**config.mk**
```make
export PLATFORM = ihp-sg13g2
export DESIGN_NAME = adc_sample_capture
export DESIGN_NICKNAME = d
export VERILOG_FILES = /design/src/rtl/adc_capture_pkg.sv /design/src/rtl/adc_sample_fifo.sv /design/src/rtl/adc_sample_capture.sv
export SDC_FILE = /design/constraint.sdc
export NUM_CORES = 1
export LEC_CHECK = 0
export BUFFER_PORTS_ARGS = -buffer_cell sg13g2_buf_4
export CORE_MARGIN = 24
export CORE_UTILIZATION = 50
export CTS_BUF_LIST = sg13g2_buf_4
export CTS_CLUSTER_SIZE = 8
export DETAILED_ROUTE_END_ITERATION = 8
export PLACE_DENSITY_LB_ADDON = 0.15
export SYNTH_ARGS = -nofsm -noshare
export SYNTH_HDL_FRONTEND = slang
export SYNTH_SLANG_ARGS = --single-unit
export TNS_END_PERCENT = 5
```
**constraint.sdc**
```tcl
create_clock -name clk_100M -period 1.9 [get_ports clk_100M]
set_input_delay 0.38 -clock clk_100M [delete_from_list [all_inputs] [get_ports clk_100M]]
set_output_delay 0.38 -clock clk_100M [all_outputs]
set_load 0.01 [all_outputs]
```
**src/rtl/adc_capture_pkg.sv**
```systemverilog
// Shared types and defaults for the ADC sample capture path.
package adc_capture_pkg;

    localparam int SEQ_W          = 8;
    localparam int DATA_W_DEF     = 16;
    localparam int FIFO_AW_DEF    = 4;
    localparam int ACCESS_CYC_DEF = 3;

    // One captured sample as it travels through the FIFO: sequence tag above data.
    typedef struct packed {
        logic [SEQ_W-1:0]      seq;
        logic [DATA_W_DEF-1:0] data;
    } sample_t;

    // Sequence numbers wrap naturally at 2**SEQ_W.
    function automatic logic [SEQ_W-1:0] seq_inc(input logic [SEQ_W-1:0] s);
        return s + 1'b1;
    endfunction

endpackage

```
**src/rtl/adc_sample_fifo.sv**
```systemverilog
// Synchronous FIFO with a registered show-ahead output stage.
// The output register counts as one entry, so the memory never holds more
// than DEPTH-1 words. A push into an empty FIFO lands straight in the output
// register and is visible one cycle later.
module adc_sample_fifo #(
    parameter int WIDTH = 24,
    parameter int AW    = 4
) (
    input  logic             clk,
    input  logic             rst_n,
    input  logic             push,
    input  logic [WIDTH-1:0] push_data,
    input  logic             pop,
    output logic [WIDTH-1:0] out_data,
    output logic             out_valid,
    output logic             full,
    output logic [AW:0]      level
);
    localparam int DEPTH = 2 ** AW;

    logic [WIDTH-1:0] mem [DEPTH];
    logic [AW-1:0]    wr_ptr_reg, rd_ptr_reg;
    logic [AW:0]      mem_cnt_reg, level_reg;
    logic [WIDTH-1:0] out_data_reg;
    logic             out_valid_reg;

    logic pop_ok, push_ok, out_free, load_mem, load_direct, write_mem;

    // Handshake qualification and routing of the incoming word.
    always_comb begin
        pop_ok      = pop && out_valid_reg;
        push_ok     = push && (!full || pop_ok);
        out_free    = !out_valid_reg || pop_ok;
        load_mem    = out_free && (mem_cnt_reg != '0);
        load_direct = out_free && (mem_cnt_reg == '0) && push_ok;
        write_mem   = push_ok && !load_direct;
    end

    // Storage array write port (no reset so it maps onto block RAM).
    always_ff @(posedge clk) begin
        if (write_mem)
            mem[wr_ptr_reg] <= push_data;
    end

    // Pointers, counters and the registered output stage.
    always_ff @(posedge clk or negedge rst_n) begin
        if (!rst_n) begin
            wr_ptr_reg    <= '0;
            rd_ptr_reg    <= '0;
            mem_cnt_reg   <= '0;
            level_reg     <= '0;
            out_data_reg  <= '0;
            out_valid_reg <= 1'b0;
        end else begin
            if (write_mem)
                wr_ptr_reg <= wr_ptr_reg + 1'b1;
            if (load_mem) begin
                out_data_reg <= mem[rd_ptr_reg];
                rd_ptr_reg   <= rd_ptr_reg + 1'b1;
            end else if (load_direct) begin
                out_data_reg <= push_data;
            end
            if (out_free)
                out_valid_reg <= load_mem || load_direct;
            case ({write_mem, load_mem})
                2'b10:   mem_cnt_reg <= mem_cnt_reg + 1'b1;
                2'b01:   mem_cnt_reg <= mem_cnt_reg - 1'b1;
                default: mem_cnt_reg <= mem_cnt_reg;
            endcase
            case ({push_ok, pop_ok})
                2'b10:   level_reg <= level_reg + 1'b1;
                2'b01:   level_reg <= level_reg - 1'b1;
                default: level_reg <= level_reg;
            endcase
        end
    end

    assign out_data  = out_data_reg;
    assign out_valid = out_valid_reg;
    assign level     = level_reg;
    assign full      = (level_reg == (AW+1)'(DEPTH));

endmodule

```
**src/rtl/adc_sample_capture.sv**
```systemverilog
// Captures ADC words on each rising edge of the read strobe, tags them with a
// sequence number and streams them out through a small FIFO.
module adc_sample_capture
    import adc_capture_pkg::*;
#(
    parameter int DATA_W        = DATA_W_DEF,
    parameter int FIFO_AW       = FIFO_AW_DEF,
    parameter int ACCESS_CYC    = ACCESS_CYC_DEF,
    parameter bit OFFSET_BINARY = 1'b0
) (
    input  logic              clk_100M,
    input  logic              Reset,
    input  logic              RD_18,
    input  logic [DATA_W-1:0] DB_18,
    input  logic              enable,
    input  logic              clr_flags,
    output logic [DATA_W-1:0] m_tdata,
    output logic [SEQ_W-1:0]  m_tuser,
    output logic              m_tvalid,
    input  logic              m_tready,
    output logic [FIFO_AW:0]  fifo_level,
    output logic              overflow,
    output logic              short_rd
);
    localparam int                CNT_W      = $clog2(ACCESS_CYC + 1);
    localparam logic [CNT_W-1:0]  ACCESS_LIM = CNT_W'(ACCESS_CYC);

    logic                    rd_q_reg;
    logic [CNT_W-1:0]        low_cnt_reg;
    logic [DATA_W-1:0]       hold_reg;
    logic [SEQ_W-1:0]        seq_reg;
    logic                    overflow_reg, short_rd_reg;

    logic                    rise_evt, rd_ok, push, short_evt, pop, drop, fifo_full;
    logic [DATA_W-1:0]       data_fmt;
    logic [SEQ_W+DATA_W-1:0] fifo_out;

    // Offset-binary to two's complement is just an MSB flip.
    generate
        if (OFFSET_BINARY) begin : g_offset_bin
            assign data_fmt = {~hold_reg[DATA_W-1], hold_reg[DATA_W-2:0]};
        end else begin : g_pass
            assign data_fmt = hold_reg;
        end
    endgenerate

    // Strobe-end classification: a long enough low run pushes, a short one flags.
    always_comb begin
        rise_evt  = !rd_q_reg && RD_18 && enable;
        rd_ok     = (low_cnt_reg >= ACCESS_LIM);
        push      = rise_evt && rd_ok;
        short_evt = rise_evt && !rd_ok;
        pop       = m_tvalid && m_tready;
        drop      = push && fifo_full && !pop;
    end

    // Strobe tracking, data hold, sequence counter and sticky flags.
    always_ff @(posedge clk_100M or negedge Reset) begin
        if (!Reset) begin
            rd_q_reg     <= 1'b1;
            low_cnt_reg  <= '0;
            hold_reg     <= '0;
            seq_reg      <= '0;
            overflow_reg <= 1'b0;
            short_rd_reg <= 1'b0;
        end else begin
            rd_q_reg <= RD_18;
            if (RD_18) begin
                low_cnt_reg <= '0;
            end else begin
                hold_reg <= DB_18;
                if (low_cnt_reg < ACCESS_LIM)
                    low_cnt_reg <= low_cnt_reg + 1'b1;
            end
            if (push)
                seq_reg <= seq_inc(seq_reg);
            if (drop)
                overflow_reg <= 1'b1;
            else if (clr_flags)
                overflow_reg <= 1'b0;
            if (short_evt)
                short_rd_reg <= 1'b1;
            else if (clr_flags)
                short_rd_reg <= 1'b0;
        end
    end

    adc_sample_fifo #(
        .WIDTH (SEQ_W + DATA_W),
        .AW    (FIFO_AW)
    ) u_fifo (
        .clk       (clk_100M),
        .rst_n     (Reset),
        .push      (push),
        .push_data ({seq_reg, data_fmt}),
        .pop       (m_tready),
        .out_data  (fifo_out),
        .out_valid (m_tvalid),
        .full      (fifo_full),
        .level     (fifo_level)
    );

    assign m_tuser  = fifo_out[SEQ_W+DATA_W-1:DATA_W];
    assign m_tdata  = fifo_out[DATA_W-1:0];
    assign overflow = overflow_reg;
    assign short_rd = short_rd_reg;

endmodule
```
* Word-level counts from Yosys, hierarchy flattened
Memory sizes are Yosys's and may differ from the RTL's.
Cells that the tools add are included.
** Word-level totals
- Input bits :: 22
- RAM bits :: 384
- Memories kept :: 1
- Output and inout bits :: 32
- Bits in registers :: 72
- Logic and storage cells :: 68
** Memories
- u_fifo.mem :: words 16, bits a word 24, read ports 1, clocked after memory_dff 0, write ports 1, RTL line adc_sample_fifo.sv:21 : logic [WIDTH-1:0] mem [DEPTH];
** Cells by class
- Reduce and logical (&&, ||, !) cells :: 29
- Add/subtract/negate cells :: 8
- Muxes and demuxes :: 11
- Equality and inequality tests :: 5
- $lt $le $gt $ge :: 2
** Operators with widths (count)
- 24-bit two-way mux :: 2
- 5-bit case mux with 2 select lines :: 2
- 1-bit logical AND :: 12
- 2-bit nonzero test :: 6
- 5-bit by 1-bit adder with 5-bit output (second input constant) :: 2
- 5-bit by 1-bit subtractor with 5-bit output (second input constant) :: 2
- 4-bit by 1-bit adder with 4-bit output (second input constant) :: 2
- 8-bit by 1-bit adder with 8-bit output (second input constant) :: 1
- 1-bit logical NOT :: 6
- 5-bit == test (second input constant) :: 1
- 5-bit logical NOT :: 1
- 1-bit two-way mux :: 5
- 5-bit nonzero test :: 1
- 2-bit by 1-bit == test with 1-bit output (second input constant) :: 2
- 2-bit == test (second input constant) :: 2
- 2-bit two-way mux :: 2
- 1-bit logical OR :: 3
- 2-bit by 1-bit adder with 2-bit output (second input constant) :: 1
- 2-bit greater-or-equal comparator (second input constant) :: 1
- 2-bit less-than comparator (second input constant) :: 1

* Longest topological paths before layout
Gate-level depths: netlist (run 1).
- Depth in word-level cells :: 10
- Depth in mapped cells :: 12
- Depth with buffers taken out :: 6

* By module
A second synthesis (run 1) with hierarchy kept.
** Second synthesis, totals
- Cells, all modules :: 1443
- Area, all modules :: 39915.3 sq um
** Modules (own cells, without submodules)
- adc_sample_fifo :: cells an instance 1358, seq. area each 20918.2 sq um, area each 37826.9 sq um, instances 1
- adc_sample_capture :: cells an instance 85, seq. area each 1420.7 sq um, area each 2088.4 sq um, instances 1

* Worst setup path after synthesis (run 1)
OpenSTA, ideal clock, no wires.
- Path type :: input -> register
- From :: input port enable
- To :: memory u_fifo.mem[7][10]
- Stages :: 10
- Library setup time :: 118 ps
- Required time :: 1782 ps
- Slack :: 317 ps
- Data arrival time :: 1465 ps
- Path buffers :: 4
- Cell sequence :: nand3_1 -> buf_2 -> nor2_2 -> and2_2 -> a21oi_2 -> buf_8 -> or4_2 -> buf_16 -> buf_16 -> mux2_1
** Between the ends
- Cells in the longest elaborated chain, start to end :: 8
** Ends and longest elaborated chain
- start: declaration :: RTL line adc_sample_capture.sv:15 : input logic enable,
- 1-bit logical AND (*) :: RTL line adc_sample_capture.sv:49 : rise_evt = !rd_q_reg && RD_18 && enable;
- 1-bit logical AND (*) :: RTL line adc_sample_capture.sv:51 : push = rise_evt && rd_ok;
- 1-bit logical AND (*) :: RTL line adc_sample_fifo.sv:32 : push_ok = push && (!full || pop_ok);
- 1-bit logical AND :: RTL line adc_sample_fifo.sv:35 : load_direct = out_free && (mem_cnt_reg == '0) && push_ok;
- 1-bit logical NOT :: RTL line adc_sample_fifo.sv:36 : write_mem = push_ok && !load_direct;
- 1-bit logical AND (*) :: RTL line adc_sample_fifo.sv:36
- 1-bit two-way mux (*) :: RTL line adc_sample_fifo.sv:41 : if (write_mem)
- 1-bit two-way mux (not written as such) (*) :: RTL line adc_sample_fifo.sv:42 : mem[wr_ptr_reg] <= push_data;
- end: declaration :: RTL line adc_sample_fifo.sv:21
Mark *: on every way between the ends. The rest lies on a longest branch, timed or not.

* Worst setup path after layout (run 1)
- From :: register u_fifo.level_reg[1] (netlist: u_fifo.level[1])
- To :: memory u_fifo.mem[5][15]
** Between the ends
- Cells in the longest elaborated chain, start to end :: 9
** Ends and longest elaborated chain
- start: declaration :: RTL line adc_sample_fifo.sv:23 : logic [AW:0] mem_cnt_reg, level_reg;
- start signal: assignment :: RTL line adc_sample_fifo.sv:71 : 2'b10: level_reg <= level_reg + 1'b1;
- start signal: assignment :: RTL line adc_sample_fifo.sv:72 : 2'b01: level_reg <= level_reg - 1'b1;
- start signal: assignment :: RTL line adc_sample_fifo.sv:73 : default: level_reg <= level_reg;
- 5-bit == test (*) :: RTL line adc_sample_fifo.sv:81 : assign full = (level_reg == (AW+1)'(DEPTH));
- 1-bit logical NOT (*) :: RTL line adc_sample_fifo.sv:32
- 1-bit logical OR (*) :: RTL line adc_sample_fifo.sv:32
- 1-bit logical AND (*) :: RTL line adc_sample_fifo.sv:32
- 1-bit logical AND :: RTL line adc_sample_fifo.sv:35
- 1-bit logical NOT :: RTL line adc_sample_fifo.sv:36
- 1-bit logical AND (*) :: RTL line adc_sample_fifo.sv:36
- 1-bit two-way mux (*) :: RTL line adc_sample_fifo.sv:41
- 1-bit two-way mux (not written as such) (*) :: RTL line adc_sample_fifo.sv:42
Marked as above.

==> reports/metrics.yaml, run 1 <==
cts:
  cts_sinks: 456
  cts_setup_buffers: 0
  cts_max_level: 4
  clock_latency_ns: 0.46
  cts_tree: "built"
  cts.path.max_buffers: 3
  cts_buffers: 96
  cts-root-buf: "buf_4"
  clkTransAtPathRegs_ns: 0.05
global_routing:
  grt_pass1_wl_mm: 101
  grt_overflow_total: 0
  grt_pass1_vias: 13000
  antenna_found_initial: 0
  grtUsageTotal_pct: 8.24
  grt_max_degree: 17
route:
  drt-wirelength-per-cell_microns: 34.2
  wl_metal2_mm: 33.9
  drt_wl_total_mm: 66.8
  ant_nets: 0
  firstDrtPassIters: 4
  vias: 11700
  detail_route.iter0.violations: 374
  wl_metal4_microns: 526
  vias_per_cell: 6.00
  drc: 0
  route.metal3.wl_mm: 32.4
pwr:
  p_leak_nw: 2330
  pwr-share-comb_pct: 22.5
  internal_power_w: 0.0200
  clkPwrFrac_pct: 16.9
  power_density_nw_per_um2: 565
  seq_power_share_pct: 60.6
  power_w: 0.0247
  netSwitchingPower_w: 0.00474
  swShare_pct: 19.2
  ir_drop_mv: 9.13
critical_path:
  rr_worst_depth: 9
  critPathMaxFanout: 8
  critPathKind: "reg -> reg"
  ff2ff_setup_slack_ns: 0.16
  cp_data_required_time_ns: 2.24
  worstReg2RegStart: "u_fifo.level[1]$_DFFE_PN0P_"
  arrival_ns: 2.08
  setup.worst_path.start: "u_fifo.level[1]$_DFFE_PN0P_"
  crit_path_end_kind: "register"
  start_kind: "register"
  reg2reg_to: "u_fifo.mem[5][15]$_DFFE_PP_"
  crit_end: "u_fifo.mem[5][15]$_DFFE_PP_"
timing:
  tns_ns: 0
  slew_viol_final: 0
  slew_headroom_pct: 82.3
  clock.fmax_ghz: 0.574
  tightestPinTransition_ns: 0.443
  finClkSkew_ns: 0.0171
  fin_crit_sh_pct: 91.6
  period_minus_slack_ns: 1.74
  fin_ws_ns: 0.159
  setup_viol: 0
  rsz0062_at_grt: "yes"
  drv_fanout: 1
  hold_viol: 0
die:
  die_x_microns: 327
  core-area_sq_um: 76800
  rows: 73
  initial_core_util_pct: 50.6
  nWellTaps: 0
  io_pins: 54
  die-area_sq_um: 107000
  die_y_microns: 327
logic_synthesis:
  synth_top_area_share_pct: 57.5
  synth.yosys.warnings: 1
  syn-mean-instance-area_sq_um: 28.8
  ys_ff_latch: 456
  synth_comb_area_leader: "multiplexers"
  seq_area_frac_synth_pct: 57.5
  yosysTopAreaCell: "dfrbpq_1"
  synth_area_leaders: "dfrbpq_1, mux2_1, mux4_1"
  synth_compound_area_share_pct: 1.33
  ys_types: 40
  synthFlopType: "dfrbpq_1"
  synth-xor-area-share_pct: 0.971
  synth.area.mux_share_pct: 30.4
  netlist_instances: 1351
  synth-simple-area-share_pct: 3.09
  synth_area_sq_um: 38900
layout:
  drive_above_1_share_pct: 13.5
  layout.nets: 1948
  area_delta_synth_final_pct: 12.7
  largest_register_ffs: 384
  finish.utilization_pct: 57.0
  antenna_cells: 0
placement:
  place_ws_ns: -0.0709
  port_buffers: 53
  dpl.hpwl_mm: 48.7
  routabilityCongestion: 0.477
outcome:
  violations: "max-fanout violations"
  outcome: "finished with violations"
min_path:
  min_path_type: "in -> reg"
flow_run:
  drv_cap: 0
per-layer routing:
| layer | GRT usage, % | vias to the layer above | share of wire [%] |
|---|---|---|---|
| Metal3 | 14.6 | 87 | 49 |
| Metal2 | 18.7 | 5412 | 51 |
| Metal1 | - | 6212 | - |
| Metal5 | 0 | - | 0.021 |
| Metal4 | 0.0199 | 2 | 0.79 |
critical path, stage by stage (launching register included):
cell      delay (ns)
dfrbpq_1        0.24
nor4_2          0.23
nand2_2         0.16
mux2_2          0.18
a21oi_2         0.16
buf_1           0.19
nor4_2          0.07
buf_1           0.12
buf_8           0.12
mux2_1          0.14
cell families after synthesis:
logic type / count (synthesis)
AO/OA/AOI/OAI: 50
XOR/XNOR: 26
buffers and inverters: 168
flip-flops: 456
multiplexers: 523
other: 1
AND/OR/NAND/NOR: 127
power by group through the flow:
stage	Sequential (W)	Combinational (W)	Clock, W
finish	0.0150	0.00558	0.00418
global route	0.0151	0.00588	0.00462
CTS	0.0150	0.00561	0.00422
detailed placement	0.0152	0.00559	0
global placement	0.0152	0.00555	0
floorplan	0.0149	0.00468	0
stage by stage:
stage	hold WS, ns	cells	cell area [sq um]
detailed placement	0.282	1827	42200
global placement	0.275	1827	42200
global route	0.0204	1953	43800
finish	0.106	1953	43800
floorplan	0.263	1734	41600
CTS	0.0281	1952	43800
layout make-up:
type                       instances  area [sq um]
clock buffer                      97          1410
clock inverter                    28           161
fill                            3791         33000
inverter                           7          38.1
multi-input combinational        726         13900
sequential                       456         22300
tie                              384          2790
timing repair buffer             255          3160
cells in the mapped netlist (6+ instances only):
cell,count
a21oi_1,10
a22oi_1,28
and2_1,7
buf_1,84
buf_16,22
buf_2,21
buf_8,30
dfrbpq_1,456
inv_1,7
mux2_1,405
mux4_1,117
nand2_1,57
nand2b_1,9
nand3_1,9
nand4_1,6
nor2_1,7
nor4_2,6
o21ai_1,9
xnor2_1,21
layout by cell type (no fill, tap or decap), types with 3 or more instances in the layout:
| cell type | netlist | layout |
|---|---|---|
| mux4_1 | 117 | 117 |
| a21oi_1 | 10 | 10 |
| mux2_1 | 405 | 405 |
| nor2_1 | 7 | 7 |
| and2_1 | 7 | 7 |
| buf_16 | 22 | 5 |
| nor3_2 | 3 | 3 |
| a22oi_1 | 28 | 28 |
| tiehi | 1 | 384 |
| nor4_2 | 6 | 6 |
| buf_4 | 4 | 163 |
| buf_1 | 84 | 109 |
| nor2b_1 | 5 | 5 |
| nand3_1 | 9 | 9 |
| xor2_1 | 5 | 5 |
| o21ai_1 | 9 | 9 |
| nand2b_1 | 9 | 9 |
| inv_1 | 7 | 30 |
| dfrbpq_1 | 456 | 456 |
| inv_2 | 0 | 5 |
| buf_2 | 21 | 40 |
| nand2_1 | 57 | 57 |
| nand4_1 | 6 | 6 |
| xnor2_1 | 21 | 21 |
| buf_8 | 30 | 34 |
worst min-delay path by stage:
| stage | end | slack [ns] | cells after the start | from |
|---|---|---|---|---|
| floorplan | u_fifo.mem_cnt_reg[1]$_DFFE_PN0P_ | 0.26 | 1 | u_fifo.mem_cnt_reg[1]$_DFFE_PN0P_ |
| global placement | low_cnt_reg[0]$_DFFE_PN0P_ | 0.28 | 1 | low_cnt_reg[0]$_DFFE_PN0P_ |
| detailed placement | u_fifo.mem_cnt_reg[1]$_DFFE_PN0P_ | 0.28 | 1 | u_fifo.mem_cnt_reg[1]$_DFFE_PN0P_ |
| CTS | overflow$_DFFE_PN0P_ | 0.03 | 2 | clr_flags |
| global route | data_fmt[12]$_DFFE_PN0N_ | 0.02 | 2 | DB_18[12] |
| finish | data_fmt[12]$_DFFE_PN0N_ | 0.11 | 2 | DB_18[12] |
what timing repair did:
action / in CTS / in global routing
hold buffers: 0 / 1
resized for setup: 0 / 1
endpoints found under the hold margin: 0 / 1
endpoints found under the setup margin: 0 / 7
Power figures use the tool's default switching activity.
==> run 2, diff against run 1 <==
--- a/config.mk
+++ b/config.mk
@@ -5,7 +5,9 @@
 export SDC_FILE = /design/constraint.sdc
 export NUM_CORES = 1
 export LEC_CHECK = 0
+export ABC_AREA = 1
 export BUFFER_PORTS_ARGS = -buffer_cell sg13g2_buf_4
+export CORE_ASPECT_RATIO = 0.8
 export CORE_MARGIN = 24
 export CORE_UTILIZATION = 50
 export CTS_BUF_LIST = sg13g2_buf_4
==> run 2 against run 1 <==
The run still ends with max-fanout violations unresolved. Cell area increased by 2.0%. Clock power up 4%. Register-to-register slack improved by 0.05 ns. Via count rose by 51%. Sequential share of layout area is 0.98 points lower. Count of clock-buffer cells in the layout unchanged. Synthesized cell count rose by 70%. Fmax increased by 3.2%. Cell count grew 54%. Die area rose by 0.21%. Clock skew about the same. Synthesized area about the same.
==> reports/metrics.yaml, run 2 <==
outcome:
  outcome: "finished with violations"
  violations: "max-fanout violations"
route:
  ant_nets: 0
  drt_wl_total_mm: 83.6
  vias: 17700
  vias_per_cell: 5.87
  drt-wirelength-per-cell_microns: 27.8
  drc: 0
  detail_route.iter0.violations: 981
  firstDrtPassIters: 5
pwr:
  pwr-share-comb_pct: 24.1
  seq_power_share_pct: 58.5
  netSwitchingPower_w: 0.00671
  clkPwrFrac_pct: 17.4
  power_w: 0.0250
  p_leak_nw: 2180
  internal_power_w: 0.0183
  power_density_nw_per_um2: 560
  swShare_pct: 26.8
  ir_drop_mv: 11.2
layout:
  largest_register_ffs: 384
  antenna_cells: 0
  layout_commonest_cell: "dfrbpq_1"
  drive_above_1_share_pct: 9.67
  final_cell_mix: "dfrbpq_1, nand2_1, o21ai_1, tiehi, buf_1"
  layout.nets: 2991
  area_delta_synth_final_pct: 14.8
logic_synthesis:
  syn-mean-instance-area_sq_um: 16.9
  synthFlopType: "dfrbpq_1"
  netlist_instances: 2300
  seq_area_frac_synth_pct: 57.4
  ys_types: 29
  synth.yosys.warnings: 1
  synth_area_sq_um: 38900
  synthTopCellsByCount: "dfrbpq_1, nand2_1, o21ai_1, nand2b_1, nand3_1"
  synth_area_leaders: "dfrbpq_1, o21ai_1, nand2_1"
  synth.most_common_cell: "dfrbpq_1"
  yosysTopAreaCell: "dfrbpq_1"
  synth_top_area_share_pct: 57.4
  ys_ff_latch: 456
timing:
  tns_ns: 0
  setup_viol: 0
  fin_crit_sh_pct: 88.8
  drv_fanout: 1
  rsz0062_at_grt: "no"
  tightestPinTransition_ns: 0.327
  clock.fmax_ghz: 0.593
  hold_viol: 0
  slew_headroom_pct: 86.9
  slew_viol_final: 0
  finClkSkew_ns: 0.0168
  period_minus_slack_ns: 1.69
placement:
  dpl.hpwl_mm: 62.9
  port_buffers: 53
  routabilityCongestion: 0.471
global_routing:
  antenna_found_initial: 0
  grt_overflow_total: 0
  grt_pass1_vias: 17900
  grtUsageTotal_pct: 10.0
  grt_pass1_wl_mm: 126
  grt_max_degree: 17
die:
  core-area_sq_um: 76500
  nWellTaps: 0
  rows: 65
  die_y_microns: 297
  die-area_sq_um: 107000
  initial_core_util_pct: 50.8
  die_x_microns: 360
  io_pins: 54
cts:
  cts_buffers: 96
  cts.path.max_buffers: 3
  cts_max_level: 4
  clock_latency_ns: 0.47
  cts_tree: "built"
  clkTransAtPathRegs_ns: 0.05
  cts-root-buf: "buf_4"
  cts_sinks: 456
  cts_resized: 0
  cts_setup_buffers: 0
critical_path:
  critPathKind: "reg -> reg"
  arrival_ns: 2.03
  reg2reg_to: "u_fifo.out_data[3]$_DFFE_PN0P_"
  ff2ff_setup_slack_ns: 0.21
  cp_data_required_time_ns: 2.24
  start_kind: "register"
  critPathMaxFanout: 8
  crit_path_end_kind: "register"
  worstReg2RegStart: "u_fifo.rd_ptr_reg[1]$_DFFE_PN0P_"
  rr_worst_depth: 9
min_path:
  worstHoldPathCells: 3
  min_path_type: "in -> reg"
  min_to: "data_fmt[12]$_DFFE_PN0N_"
  hold_start: "DB_18[12]"
flow_run:
  drv_cap: 0
==> run 2: cell count changes after synthesis, moves of 57 or more <==
cell	change
a21oi_1	+90
a22oi_1	+57
mux2_1	-405
mux4_1	-117
nand2_1	+395
nand2b_1	+201
nand3_1	+181
o21ai_1	+409
==> run 2: routing by layer <==
metal / track usage, % / routed length [microns] / share of wire, % / vias to the layer above
Metal1: - / - / - / 9091
Metal2: 23.6 / 43100 / 52 / 8219
Metal3: 16.9 / 38100 / 46 / 365
Metal4: 0.110 / 2360 / 2.8 / 0
Metal5: 0 / 0 / 0 / -
==> run 2: critical path, cell delays in order (launching register included) <==
cell	delay, ns
dfrbpq_1	0.20
inv_1	0.14
buf_2	0.21
buf_2	0.18
buf_1	0.19
nand3_1	0.19
a21oi_1	0.11
nor3_1	0.06
nor3_1	0.18
nand2b_1	0.11
==> run 2: timing repair <==
item,in CTS,in global routing
setup endpoints to repair,0,0
endpoints found under the hold margin,0,1
hold buffers,0,1
==> run 2: how the worst max path moves through the flow <==
stage / startpoint / to / slack, ns / cells after the start
3_5_place_dp: enable / u_fifo.mem[7][9]$_DFFE_PP_ / 0.08 / 10
4_1_cts: u_fifo.rd_ptr_reg[1]$_DFFE_PN0P_ / u_fifo.out_data[3]$_DFFE_PN0P_ / 0.23 / 9
6_report: u_fifo.rd_ptr_reg[1]$_DFFE_PN0P_ / u_fifo.out_data[3]$_DFFE_PN0P_ / 0.21 / 9
5_1_grt: low_cnt_reg[0]$_DFFE_PN0P_ / u_fifo.mem[7][9]$_DFFE_PP_ / 0.07 / 9
3_3_place_gp: enable / seq_reg[7]$_DFFE_PN0P_ / 0.10 / 10
2_1_floorplan: RD_18 / u_fifo.mem[11][17]$_DFFE_PP_ / 0.36 / 11
==> run 2: kinds of logic (layout without fill, tap and decap cells) <==
group	after synthesis	count (layout)	share of synthesized area, %
simple gates	950	950	20.1
compound gates	610	610	14.7
flops	456	456	57.4
buf+inv	264	591	7.02
xor+xnor	19	19	0.709
other cells	1	384	0.0187
==> run 2: power groups by stage <==
stage	sequential, W	clock (W)	combinational, W
5_1_grt	0.0147	0.00473	0.00668
3_3_place_gp	0.0148	0	0.00588
4_1_cts	0.0146	0.00435	0.00600
6_report	0.0146	0.00434	0.00603
2_1_floorplan	0.0146	0	0.00368
3_5_place_dp	0.0148	0	0.00597
==> run 2: per-stage QoR <==
step	setup WS [ns]	hold slack, ns	instances	utilization, %	cell area, sq um
after detailed placement	0.0792	0.274	2870	56.2	43000
after global placement	0.103	0.272	2870	56.2	43000
after floorplan	0.365	0.262	2683	-	41700
final	0.212	0.0863	3010	58.4	44700
after global routing	0.0670	0.0202	3010	58.4	44700
after CTS	0.233	0.0315	3009	58.3	44700
==> run 2: area by class of cell <==
class                      count  area [sq um]
inverter                      61           347
multi-input combinational   1579         13800
timing repair buffer         391          3710
clock buffer                  97          1410
clock inverter                42           263
sequential                   456         22300
fill                        4171         31900
tie                          384          2790
==> run 3, diff against run 2 <==
--- a/config.mk
+++ b/config.mk
@@ -5,7 +5,7 @@
 export SDC_FILE = /design/constraint.sdc
 export NUM_CORES = 1
 export LEC_CHECK = 0
-export ABC_AREA = 1
+export ABC_AREA = 0
 export BUFFER_PORTS_ARGS = -buffer_cell sg13g2_buf_4
 export CORE_ASPECT_RATIO = 0.8
 export CORE_MARGIN = 24
@@ -13,7 +13,7 @@
 export CTS_BUF_LIST = sg13g2_buf_4
 export CTS_CLUSTER_SIZE = 8
 export DETAILED_ROUTE_END_ITERATION = 8
-export PLACE_DENSITY_LB_ADDON = 0.15
+export PLACE_DENSITY = 0.69
 export SYNTH_ARGS = -nofsm -noshare
 export SYNTH_HDL_FRONTEND = slang
 export SYNTH_SLANG_ARGS = --single-unit
==> run 3 against run 2 <==
The flow still finishes with violations (max-fanout violations). Sequential power is 3% higher. Global-route usage is 1.8 points lower. Cell count shrank 34%. Clock skew is 0.0034 ns lower. Combinational power shrank 7.3%. Fmax decreased by 4.7%. Critical path depth is 1 lower. Hold slack better by 0.024 ns. Total power is 0.55% lower. Largest cell class unchanged.
==> reports/metrics.yaml, run 3 (same netlist as run 1, synthesis figures left out) <==
route:
  firstDrtPassIters: 6
  vias_per_cell: 6.02
  drc: 0
  drt-wirelength-per-cell_microns: 34.2
  drt_wl_total_mm: 67.7
  detail_route.iter0.violations: 414
  ant_nets: 0
  vias: 11900
pwr:
  ir_drop_mv: 19.6
  pwr-share-comb_pct: 22.5
  netSwitchingPower_w: 0.00481
  swShare_pct: 19.3
  power_w: 0.0249
  clkPwrFrac_pct: 17.2
  internal_power_w: 0.0201
  p_leak_nw: 2310
  power_density_nw_per_um2: 564
  seq_power_share_pct: 60.3
timing:
  tightestPinTransition_ns: 0.445
  fin_ws_ns: 0.129
  period_minus_slack_ns: 1.77
  hold_slack_ns: 0.110
  drv_fanout: 1
  setup_viol: 0
  clock.fmax_ghz: 0.565
  rsz0062_at_grt: "no"
  slew_headroom_pct: 82.2
  hold_viol: 0
  slew_viol_final: 0
  finClkSkew_ns: 0.0134
  fin_crit_sh_pct: 93.2
global_routing:
  antenna_found_initial: 0
  grt_max_degree: 17
  grtUsageTotal_pct: 8.22
  grt_pass1_vias: 13300
  grt_overflow_total: 0
  grt_pass1_wl_mm: 101
placement:
  dpl.hpwl_mm: 49.5
  routabilityCongestion: 0.465
  place_ws_ns: -0.0382
  port_buffers: 53
  dpl.cell_count: 1844
cts:
  cts_buffers: 96
  cts.path.max_buffers: 3
  clock_latency_ns: 0.46
  cts_setup_buffers: 0
  clkTransAtPathRegs_ns: 0.05
  cts_max_level: 4
  cts-root-buf: "buf_4"
  cts_sinks: 456
  cts_tree: "built"
critical_path:
  cp_data_required_time_ns: 2.24
  crit_path_end_kind: "register"
  start_kind: "register"
  ff2ff_setup_slack_ns: 0.13
  critPathMaxFanout: 8
  critPathKind: "reg -> reg"
  arrival_ns: 2.11
  worstReg2RegStart: "u_fifo.level[0]$_DFFE_PN0P_"
  setup.worst_path.start: "u_fifo.level[0]$_DFFE_PN0P_"
die:
  initial_core_util_pct: 50.8
  die_x_microns: 360
  die_y_microns: 297
  core-area_sq_um: 76500
  io_pins: 54
  rows: 65
  nWellTaps: 0
  die-area_sq_um: 107000
layout:
  drive_above_1_share_pct: 14.7
  layout_commonest_cell: "dfrbpq_1"
  layout.nets: 1965
  antenna_cells: 0
  area_delta_synth_final_pct: 13.4
  num-fill-cells: 3694
  layoutNonFillerInstCount: 1980
  final_cell_mix: "dfrbpq_1, mux2_1, tiehi, buf_4, mux4_1"
  largest_register_ffs: 384
outcome:
  outcome: "finished with violations"
  violations: "max-fanout violations"
flow_run:
  drv_cap: 0
min_path:
  min_path_type: "in -> reg"
  hold_start: "DB_18[10]"
==> run 3: cell types whose count changed in the layout (fill, tap and decap cells not counted), sizes merged, moves of 5 or more <==
cell / previous run / this run
nand2: 472 / 58
o21ai: 418 / 9
mux2: 0 / 406
nand2b: 210 / 9
nand3: 190 / 9
buf: 487 / 368
mux4: 0 / 117
a21oi: 104 / 11
inv: 103 / 45
a22oi: 85 / 28
nor2: 40 / 8
nor3: 23 / 5
nor4: 0 / 8
and2: 3 / 8
==> run 3: stage by stage <==
stage          util, %  setup TNS [ns]  area (sq um)
6_report          57.6               0         44100
5_1_grt           57.6               0         44100
4_1_cts           57.6               0         44100
3_5_place_dp      55.4           -1.46         42400
3_3_place_gp      55.4           -1.34         42400
2_1_floorplan        -               0         41600
==> run 3: power by group through the flow <==
stage	sequential (W)	clock [W]	combinational [W]
global route	0.0151	0.00470	0.00587
global placement	0.0152	0	0.00555
finish	0.0150	0.00428	0.00559
CTS	0.0150	0.00432	0.00560
detailed placement	0.0152	0	0.00558
floorplan	0.0149	0	0.00468
==> run 3: cell type report <==
type / instances / area [sq um] / share of cell area, %
inverter: 7 / 38.1 / 0.0864
sequential: 456 / 22300 / 50.7
clock buffer: 97 / 1410 / 3.19
multi-input combinational: 726 / 13900 / 31.6
clock inverter: 38 / 245 / 0.556
timing repair buffer: 272 / 3350 / 7.60
tie: 384 / 2790 / 6.32
==> run 3: worst max-delay path: stages (launching register included) <==
cell and delay (ns):
dfrbpq_1 0.26, nor4_2 0.25, nand2_2 0.19, mux2_2 0.19, a21o_1 0.18, nand4_1 0.11
buf_4 0.15, buf_1 0.15, mux2_1 0.19
==> run 3: layer usage <==
metal	vias up	GRT usage, %	routed length [microns]	part of all wire, %
Metal1	6258	-	-	-
Metal2	5570	18.2	34400	51
Metal3	86	14.9	32700	48
Metal4	2	0	585	0.86
Metal5	-	0	7	0.010
==> run 3: what timing repair did <==
action | CTS | global route
hold buffers | 0 | 1
endpoints found under the hold margin | 0 | 1
setup endpoints to repair | 0 | 0
resized for setup | 0 | 0
==> run 3: worst paths after layout <==
check,depth (start not counted),endpoint
worst max-delay path,8,u_fifo.mem[9][14]$_DFFE_PP_
worst min-delay path,2,data_fmt[10]$_DFFE_PN0N_
worst max register to register,8,u_fifo.mem[9][14]$_DFFE_PP_
worst min register to register,1,low_cnt_reg[0]$_DFFE_PN0P_
max in group asynchronous,3,u_fifo.rd_ptr_reg[0]$_DFFE_PN0P_
min in group asynchronous,1,u_fifo.out_data[4]$_DFFE_PN0P_
